## src/rtl/foc_cmd_scheduler.sv

```systemverilog
// FOC command sequencer: decodes SPI opcodes, gathers 5-word bursts, commits gains/samples, launches the FOC core.
// Latency: last data pop -> foc_valid 1 cycle; pops only from non-empty FIFOs; every wait is bounded by TIMEOUT.
module foc_cmd_scheduler #(
  parameter int D_WIDTH = 16,
  parameter int TIMEOUT = 4096,
  parameter int CNT_W   = 13
) (
  input  logic                      clk_sys,
  input  logic                      rstb,
  input  logic                      empty_opcode,
  input  logic [7:0]                fifo_opcode,
  output logic                      rd_en_opcode,
  input  logic                      empty_data,
  input  logic [D_WIDTH-1:0]        fifo_data,
  output logic                      rd_en_data,
  output logic signed [D_WIDTH-1:0] kpd,
  output logic signed [D_WIDTH-1:0] kid,
  output logic signed [D_WIDTH-1:0] kpq,
  output logic signed [D_WIDTH-1:0] kiq,
  output logic [D_WIDTH-1:0]        period_top,
  output logic signed [D_WIDTH-1:0] curr_a,
  output logic signed [D_WIDTH-1:0] curr_b,
  output logic signed [D_WIDTH-1:0] curr_c,
  output logic signed [D_WIDTH-1:0] curr_t,
  output logic [D_WIDTH-1:0]        angle,
  output logic                      foc_valid,
  input  logic                      foc_ready,
  output logic                      host_ready,
  output logic [15:0]               sample_cnt,
  output logic [2:0]                err_flags
);

  typedef enum logic [2:0] {
    IDLE,
    CFG_COLLECT,
    CFG_COMMIT,
    SMP_COLLECT,
    SMP_ISSUE,
    SMP_BLANK,
    SMP_WAIT
  } state_t;

  state_t             state, state_nxt;
  logic [CNT_W-1:0]   tmo_cnt;
  logic [2:0]         word_idx;
  logic [D_WIDTH-1:0] stage [0:4];

  logic timed_out, last_word;
  logic cfg_load, smp_load, smp_done;
  logic host_hold, host_rel;
  logic set_bad, set_und, set_foc, clr_err;

  assign timed_out    = (tmo_cnt == CNT_W'(TIMEOUT - 1));
  assign last_word    = (word_idx == 3'd4);
  // Gated by rstb so no FIFO entry is lost while the block is held in reset.
  assign rd_en_opcode = rstb && (state == IDLE) && !empty_opcode;
  assign rd_en_data   = rstb && ((state == CFG_COLLECT) || (state == SMP_COLLECT)) && !empty_data;
  assign foc_valid    = (state == SMP_ISSUE);

  always_comb begin
    state_nxt = state;
    cfg_load  = 1'b0;
    smp_load  = 1'b0;
    smp_done  = 1'b0;
    host_hold = 1'b0;
    host_rel  = 1'b0;
    set_bad   = 1'b0;
    set_und   = 1'b0;
    set_foc   = 1'b0;
    clr_err   = 1'b0;
    case (state)
      IDLE: begin
        if (rd_en_opcode) begin
          case (fifo_opcode)
            8'h00: state_nxt = CFG_COLLECT;
            8'hFF: begin
              state_nxt = SMP_COLLECT;
              host_hold = 1'b1;
            end
            8'h01:   clr_err = 1'b1;
            default: set_bad = 1'b1;
          endcase
        end
      end
      CFG_COLLECT, SMP_COLLECT: begin
        if (rd_en_data) begin
          if (last_word) begin
            state_nxt = (state == CFG_COLLECT) ? CFG_COMMIT : SMP_ISSUE;
            smp_load  = (state == SMP_COLLECT);
          end
        end else if (timed_out) begin
          set_und   = 1'b1;
          host_rel  = 1'b1;
          state_nxt = IDLE;
        end
      end
      CFG_COMMIT: begin
        cfg_load  = 1'b1;
        state_nxt = IDLE;
      end
      SMP_ISSUE: begin
        if (foc_ready) begin
          state_nxt = SMP_BLANK;
        end else if (timed_out) begin
          set_foc   = 1'b1;
          host_rel  = 1'b1;
          state_nxt = IDLE;
        end
      end
      // The core needs one cycle to drop foc_ready after accepting a launch.
      SMP_BLANK: state_nxt = SMP_WAIT;
      SMP_WAIT: begin
        if (foc_ready) begin
          smp_done  = 1'b1;
          host_rel  = 1'b1;
          state_nxt = IDLE;
        end else if (timed_out) begin
          set_foc   = 1'b1;
          host_rel  = 1'b1;
          state_nxt = IDLE;
        end
      end
      default: state_nxt = IDLE;
    endcase
  end

  always_ff @(posedge clk_sys or negedge rstb) begin
    if (!rstb) begin
      state    <= IDLE;
      tmo_cnt  <= '0;
      word_idx <= '0;
      for (int i = 0; i < 5; i++) stage[i] <= '0;
    end else begin
      state <= state_nxt;
      // Timeout window restarts on each popped word and on every state change.
      if ((state_nxt != state) || rd_en_data)
        tmo_cnt <= '0;
      else if ((state != IDLE) && (state != CFG_COMMIT) && (state != SMP_BLANK))
        tmo_cnt <= tmo_cnt + CNT_W'(1);
      if (state_nxt != state)
        word_idx <= '0;
      else if (rd_en_data)
        word_idx <= word_idx + 3'd1;
      if (rd_en_data)
        stage[word_idx] <= fifo_data;
    end
  end

  always_ff @(posedge clk_sys or negedge rstb) begin
    if (!rstb) begin
      kpd        <= '0;
      kid        <= '0;
      kpq        <= '0;
      kiq        <= '0;
      period_top <= '0;
      curr_a     <= '0;
      curr_b     <= '0;
      curr_c     <= '0;
      curr_t     <= '0;
      angle      <= '0;
      host_ready <= 1'b1;
      sample_cnt <= '0;
      err_flags  <= '0;
    end else begin
      if (cfg_load) begin
        kpd        <= stage[0];
        kid        <= stage[1];
        kpq        <= stage[2];
        kiq        <= stage[3];
        period_top <= stage[4];
      end
      // The fifth sample word bypasses staging so foc_valid rises one cycle after its pop.
      if (smp_load) begin
        curr_a <= stage[0];
        curr_b <= stage[1];
        curr_c <= stage[2];
        curr_t <= stage[3];
        angle  <= fifo_data;
      end
      if (host_hold)
        host_ready <= 1'b0;
      else if (host_rel)
        host_ready <= 1'b1;
      if (smp_done)
        sample_cnt <= sample_cnt + 16'd1;
      err_flags <= (clr_err ? 3'b000 : err_flags) | {set_foc, set_und, set_bad};
    end
  end

endmodule

```

## config.mk

```make
export PLATFORM = ihp-sg13g2
export DESIGN_NAME = foc_cmd_scheduler
export DESIGN_NICKNAME = d
export VERILOG_FILES = /design/src/rtl/foc_cmd_scheduler.sv
export SDC_FILE = /design/constraint.sdc
export NUM_CORES = 1
export LEC_CHECK = 0
export BUFFER_PORTS_ARGS = -buffer_cell sg13g2_buf_4
export CAP_MARGIN = 20
export CORE_UTILIZATION = 25
export CTS_CLUSTER_DIAMETER = 50
export DETAILED_ROUTE_END_ITERATION = 8
export HOLD_SLACK_MARGIN = 0.1
export PLACE_DENSITY = 0.44
export SLEW_MARGIN = 20
export SYNTH_ARGS = -nofsm -noshare
export SYNTH_HDL_FRONTEND = slang
export SYNTH_SLANG_ARGS = --single-unit
```

## constraint.sdc

```tcl
create_clock -name clk_sys -period 3.5 [get_ports clk_sys]
set_input_delay 0.35 -clock clk_sys [delete_from_list [all_inputs] [get_ports clk_sys]]
set_output_delay 0.35 -clock clk_sys [all_outputs]
set_load 0.02 [all_outputs]
```

After elaboration in Yosys (flattened, before gate mapping)
Index checks and enable logic that the tools add are counted.
Operators by class
  reduce and logical (&&, ||, !) cells: 20
  shift operators: 0
  equality and inequality tests: 13
  $mul: 0
  bitwise gates (word level): 2
  multiplexer cells: 41
  add/subtract/negate cells: 3
  $lt $le $gt $ge: 2
  divide/modulo/power cells: 0
Operator list (number)
  bitwise mux 80 bit: 1
  demux 16 bit (select 3 bit): 1
  2-to-1 mux 3 bit: 10
  2-to-1 mux 13 bit: 2
  2-to-1 mux 1 bit: 23
  adder 16 x 1 -> 16 bit, second input constant: 1
  2-to-1 mux 16 bit: 1
  case mux 3 bit (5 select lines): 1
  adder 13 x 1 -> 13 bit, second input constant: 1
  equality test 13 x 12 -> 1 bit, second input constant: 1
  equality test 3 bit, second input constant: 4
  equality test 8 x 1 -> 1 bit, second input constant: 1
  equality test 8 bit, second input constant: 1
  zero test 8 bit: 1
  logical AND 1 bit: 7
  equality test 3 x 2 -> 1 bit, second input constant: 2
  case mux 3 bit (2 select lines): 1
  nonzero test 2 bit: 3
  >= comparator 4 bit, second input constant: 1
  less-than comparator 4 x 1 -> 1 bit, second input constant: 1
  NOT 3 -> 4 bit: 1
  OR reduction 2 bit: 2
  adder 3 x 1 -> 3 bit, second input constant: 1
  equality test 3 x 1 -> 1 bit, second input constant: 1
  other kinds (10): 12
Storage, ports and cells
  memories: 0
  output and inout bits: 183
  register bits after elaboration: 279
  memory bits (writable): 0
  bits of input ports: 29
  bits in latches: 0
  bits in read-only memories: 0

Depth between registers and ports, before layout
  depth after elaboration: 9
  mapped depth: 9

Worst setup path before layout
Ideal clock, no wire load.
  kind: input to register
  from: input rstb
  to: register stage[54] in the netlist's numbering
  data required time: 3.378 ns
  stages on the path: 8
  buffers on the path: 2
  data arrival time: 1.230 ns
  path slack: 2.148 ns
  setup time: 0.122 ns
  cell sequence: nor2b_1 > nand2_2 > inv_2 > nand2_1 > nor3_1 > buf_4 > buf_8 > mux2_1
On the way
  word-level cells in the longest chain between the ends: 2
RTL lines
  from (decl): line 9  | input logic rstb,
  logical AND 1 bit (2 in series): line 57  | assign rd_en_data = rstb && ((state == CFG_COLLECT) || (state == SMP_COLLECT)) && !empty_data;
  net rd_en_data: line 15  | output logic rd_en_data,
  to (signal, indexed assignment): line 145  | stage[word_idx] <= fifo_data;
  to (decl): line 46  | logic [D_WIDTH-1:0] stage [0:4];
The timed path passes the listed nets, and every way through them passes these cells.
A chain may end at the register's enable or synchronous reset.

Worst setup path after layout
  from: register word_idx[0]
  to: register angle[2]
On the way
  word-level cells in the longest chain between the ends: 4
RTL lines
  from (decl): line 45  | logic [2:0] word_idx;
  from (signal assigned): line 143  | word_idx <= word_idx + 3'd1;
  equality test 3 bit: line 54  | assign last_word = (word_idx == 3'd4);
  2-to-1 mux 1 bit: line 87  | if (last_word) begin
  2-to-1 mux 1 bit: line 86  | if (rd_en_data) begin
  2-to-1 mux 1 bit: line 71  | case (state)
  to (signal assigned): line 178  | angle <= fifo_data;
  to (decl): line 25  | output logic [D_WIDTH-1:0] angle,
Every way passes these cells.

==> impl_metrics.prom <==
# TYPE chip_impl_metric gauge
chip_impl_metric{name="global_route_wire_length_before_repair",unit="um"} 63200
chip_impl_metric{name="post-place-ws",unit="ns"} 1.29
chip_impl_info{name="clock_tree.root_cell",value="sg13g2_buf_16"} 1
chip_impl_metric{name="setup_viol",unit=""} 0
chip_impl_metric{name="power_leakage",unit="nW"} 3610
chip_impl_info{name="worstSetupStartpointType",value="register"} 1
chip_impl_metric{name="r2r_slack",unit="ns"} 1.58
chip_impl_metric{name="tap_cells",unit=""} 0
chip_impl_metric{name="core_area",unit="um2"} 80700
chip_impl_metric{name="synthesis.instances",unit=""} 730
chip_impl_metric{name="io_pins",unit=""} 212
chip_impl_metric{name="cts_post_setup_buffers_inserted",unit=""} 0
chip_impl_metric{name="fin_util",unit=""} 0.335
chip_impl_metric{name="placedInstanceArea",unit="um2"} 23500
chip_impl_metric{name="vdd_drop_max",unit="mV"} 5.69
chip_impl_metric{name="dr.first_iter.drc_count",unit=""} 193
chip_impl_info{name="status",value="complete, no violations"} 1
chip_impl_metric{name="critPathArrivalTime",unit="ns"} 2.08
chip_impl_metric{name="power_per_cell_area",unit="nW/um2"} 386
chip_impl_metric{name="fin_crit_sh",unit=""} 0.547
chip_impl_metric{name="cts_made_buffers",unit=""} 59
chip_impl_metric{name="synth_warn",unit=""} 1
chip_impl_info{name="endpoint_kind",value="register"} 1
chip_impl_metric{name="route.metal4.wl",unit="um"} 54
chip_impl_metric{name="netlist_area",unit="um2"} 20300
chip_impl_info{name="hp-class",value="in2async"} 1
chip_impl_metric{name="clock.fmax",unit="MHz"} 522
chip_impl_metric{name="cp.required",unit="ns"} 3.66
chip_impl_metric{name="synth_seq_cells",unit=""} 279
chip_impl_metric{name="power",unit="mW"} 10.4
chip_impl_metric{name="number_of_global_route_vias_before_repair",unit=""} 7512
chip_impl_metric{name="start_util",unit=""} 0.252
chip_impl_metric{name="finish.instance_area",unit="um2"} 27000
chip_impl_info{name="rsz0062_at_grt",value="no"} 1
chip_impl_metric{name="nNetsFinal",unit=""} 1081
chip_impl_metric{name="slew_at_the_pin_closest_to_its_max_slew_limit",unit="ns"} 0.466
chip_impl_metric{name="first_pass_iters",unit=""} 4
chip_impl_metric{name="buffer_ports.inserted",unit=""} 211
chip_impl_metric{name="metal3WireLength",unit="um"} 22000
chip_impl_metric{name="crit_path_max_incr_delay",unit="ns"} 0.44
chip_impl_info{name="synth.top_cells.by_area",value="sg13g2_dfrbpq_1, sg13g2_mux2_1, sg13g2_buf_8"} 1
chip_impl_metric{name="detail_route.wirelength",unit="um"} 43500
chip_impl_metric{name="cts_resized",unit=""} 0
chip_impl_metric{name="gr-total-overflow",unit=""} 0
chip_impl_metric{name="final_max_slew_viol_count",unit=""} 0
chip_impl_metric{name="via_density_per_instance",unit=""} 5.93
chip_impl_metric{name="worst_path_max_fanout",unit=""} 8
chip_impl_info{name="crit_slowest_cell",value="sg13g2_nand4_1"} 1
chip_impl_metric{name="cp.buffers_inverters",unit=""} 2
chip_impl_metric{name="final_layout_size_suffix_gt1_frac",unit=""} 0.287
chip_impl_metric{name="cts.sinks",unit=""} 279
chip_impl_metric{name="max_cap_viol_count",unit=""} 0
chip_impl_metric{name="final_critical_path_setup_slack",unit="ns"} 1.58
chip_impl_metric{name="synth_nets",unit=""} 759
chip_impl_metric{name="gp_routability_congestion",unit=""} 0.522
chip_impl_metric{name="place_hpwl",unit="um"} 33400
chip_impl_metric{name="instances_no_fill",unit=""} 1094
chip_impl_metric{name="dieArea",unit="um2"} 102000
chip_impl_metric{name="r2r.worst_path.cells",unit=""} 6
chip_impl_metric{name="dp.cells",unit=""} 991
chip_impl_metric{name="slew_headroom",unit=""} 0.814
chip_impl_metric{name="yosys.cell_types.count",unit=""} 30
chip_impl_metric{name="finClkSkew",unit="ns"} 0.00712
chip_impl_info{name="crit_path_cell_trace",value="nor2_1 > nand4_1 > or2_1 > buf_1 > buf_1 > mux2_1"} 1
chip_impl_metric{name="pins_over_their_fanout_limit",unit=""} 0
chip_impl_metric{name="cts-htree-levels",unit=""} 3
chip_impl_metric{name="syn-mean-instance-area",unit="um2"} 27.8
chip_impl_metric{name="total_via_count_in_the_routed_design",unit=""} 6484
chip_impl_info{name="critical_path.reg2reg.startpoint",value="word_idx[0]"} 1
chip_impl_metric{name="antenna_fix_cells",unit=""} 0
chip_impl_info{name="cpLargestDelayFamily",value="simple AND/OR/NAND/NOR gates"} 1
chip_impl_metric{name="routed_wire_length_per_instance",unit="um"} 39.8
chip_impl_metric{name="antenna_found_initial",unit=""} 0
chip_impl_metric{name="gr-usage-all-layers",unit=""} 0.0558
chip_impl_metric{name="timing.final.hold_violations",unit=""} 0
chip_impl_metric{name="filler_cell_count",unit=""} 4944
chip_impl_metric{name="drc_errors",unit=""} 0
chip_impl_info{name="setup.worst_path.class",value="reg2reg"} 1
chip_impl_metric{name="holdWs",unit="ns"} 0.272
chip_impl_metric{name="synth_seq_area_share",unit=""} 0.673
chip_impl_info{name="critical_path.most_common_cell",value="sg13g2_buf_1"} 1
chip_impl_metric{name="chipHeight",unit="um"} 320
chip_impl_metric{name="rows",unit=""} 75
chip_impl_metric{name="yosys.area.top_type_share",unit=""} 0.673
chip_impl_metric{name="post-route-min-period",unit="ns"} 1.92
chip_impl_metric{name="cts.hold.buffers_added",unit=""} 0
chip_impl_metric{name="route.layer.metal2.wl",unit="um"} 21500
chip_impl_info{name="ys_dominant_reg_cell",value="sg13g2_dfrbpq_1"} 1
chip_impl_metric{name="route.antenna.remaining_nets",unit=""} 0
chip_impl_metric{name="die_w",unit="um"} 320
chip_impl_metric{name="largest_net_degree_at_the_start_of_global_routing",unit=""} 9
chip_impl_metric{name="flow.area_growth_from_synthesis",unit="%"} 33.2
chip_impl_metric{name="clk-insertion-delay-late",unit="ns"} 0.28
chip_impl_info{name="cts_tree",value="done"} 1
chip_impl_info{name="synth_top_area_cell",value="sg13g2_dfrbpq_1"} 1
chip_impl_metric{name="cts-root-to-sink-buffers",unit=""} 3
chip_impl_metric{name="fin_tns_setup",unit="ns"} 0
chip_impl_metric{name="path_clk_slew",unit="ns"} 0.02
chip_impl_info{name="r2r_end",value="angle[2]"} 1
==> Yosys cell counts, types with 4 or more instances <==
| cell type | number |
|---|---|
| sg13g2_nor2b_1 | 4 |
| sg13g2_nor3_1 | 17 |
| sg13g2_nand3_1 | 11 |
| sg13g2_nor4_1 | 7 |
| sg13g2_buf_1 | 12 |
| sg13g2_inv_1 | 13 |
| sg13g2_and2_1 | 5 |
| sg13g2_nand4_1 | 11 |
| sg13g2_a21oi_1 | 6 |
| sg13g2_xnor2_1 | 20 |
| sg13g2_nand2b_1 | 4 |
| sg13g2_buf_2 | 8 |
| sg13g2_nand2_1 | 21 |
| sg13g2_buf_8 | 13 |
| sg13g2_mux2_1 | 240 |
| sg13g2_buf_4 | 7 |
| sg13g2_and3_1 | 4 |
| sg13g2_o21ai_1 | 8 |
| sg13g2_dfrbpq_1 | 279 |
| sg13g2_nor2_1 | 13 |
| sg13g2_or2_1 | 4 |
| sg13g2_xor2_1 | 10 |
==> worst register-to-register path, delay by kind of cell, from the launching register on <==
family	cells	stage delay, ns
buffers and inverters	2	0.49
DFF	1	0.20
muxes	1	0.18
and+or+nand+nor	3	0.93
==> worst max-delay path by stage <==
stage | startpoint | endpoint | cells past startpoint
floorplan | rstb | stage[54] | 8
finish | word_idx[0] | angle[2] | 6
global route | word_idx[0] | angle[2] | 6
CTS | word_idx[0] | angle[2] | 6
detailed placement | rstb | curr_c[9] | 8
global placement | rstb | curr_c[9] | 8
==> power by group <==
group,total [mW],internal [mW],switching (mW)
clock network,4.38,3.13,1.25
registers,5.08,4.88,0.206
logic,0.989,0.551,0.438
==> per-layer routing <==
layer / vias up / track usage / share of wire
Metal1: 3494 / - / -
Metal2: 2980 / 0.123 / 0.49
Metal3: 10 / 0.101 / 0.50
Metal4: 0 / 0 / 0.0012
Metal5: - / 0 / 0
==> layout by cell type (no fill, tap or decap) <==
cell type,synthesis,final
sg13g2_inv_1,13,19
sg13g2_nand2_1,21,21
sg13g2_mux2_1,240,240
sg13g2_nand4_1,11,11
sg13g2_a21oi_1,6,6
sg13g2_nand3_1,11,11
sg13g2_nor3_1,17,17
sg13g2_nand3b_1,3,3
sg13g2_buf_4,7,211
sg13g2_nor2_1,13,13
sg13g2_xor2_1,10,10
sg13g2_or4_1,1,1
sg13g2_nor4_1,7,7
sg13g2_and2_1,5,5
sg13g2_inv_2,1,14
sg13g2_buf_8,13,5
sg13g2_nor2b_1,4,4
sg13g2_nor2b_2,1,1
sg13g2_and3_1,4,4
sg13g2_dfrbpq_1,279,279
sg13g2_o21ai_1,8,8
sg13g2_a22oi_1,2,2
sg13g2_nor4_2,3,3
sg13g2_or3_1,1,1
sg13g2_buf_16,0,72
sg13g2_buf_1,12,90
sg13g2_nand2b_1,4,4
sg13g2_nand2_2,1,1
sg13g2_xnor2_1,20,20
sg13g2_or2_1,4,4
sg13g2_inv_4,0,7
==> logic make-up (layout without fill, tap and decap cells) <==
family          after synthesis  in the layout  synth area share
compound gates               16             16           0.00732
xor+xnor                     30             30            0.0214
buf+inv                      54            418            0.0318
flops                       279            279             0.673
mux                         240            240             0.214
simple gates                111            111            0.0520
==> flip-flops by register name, indices dropped and copies added (netlist names), 3 cells and up <==
name	flops
angle	16
kiq	16
stage	80
curr_a	16
tmo_cnt	13
kpd	16
period_top	16
sample_cnt	16
kid	16
state	3
curr_c	16
kpq	16
curr_t	16
err_flags	3
curr_b	16
word_idx	3
==> layout make-up <==
| cell class | count | area, um2 | share of cell area |
|---|---|---|---|
| Timing Repair Buffer | 301 | 3720 | 0.137 |
| Sequential cell | 279 | 13700 | 0.505 |
| Multi-Input combinational cell | 397 | 5990 | 0.222 |
| Clock buffer | 77 | 3380 | 0.125 |
| Inverter | 14 | 78.0 | 0.00288 |
| Clock inverter | 26 | 203 | 0.00751 |
(Power assumes the default switching activity.)
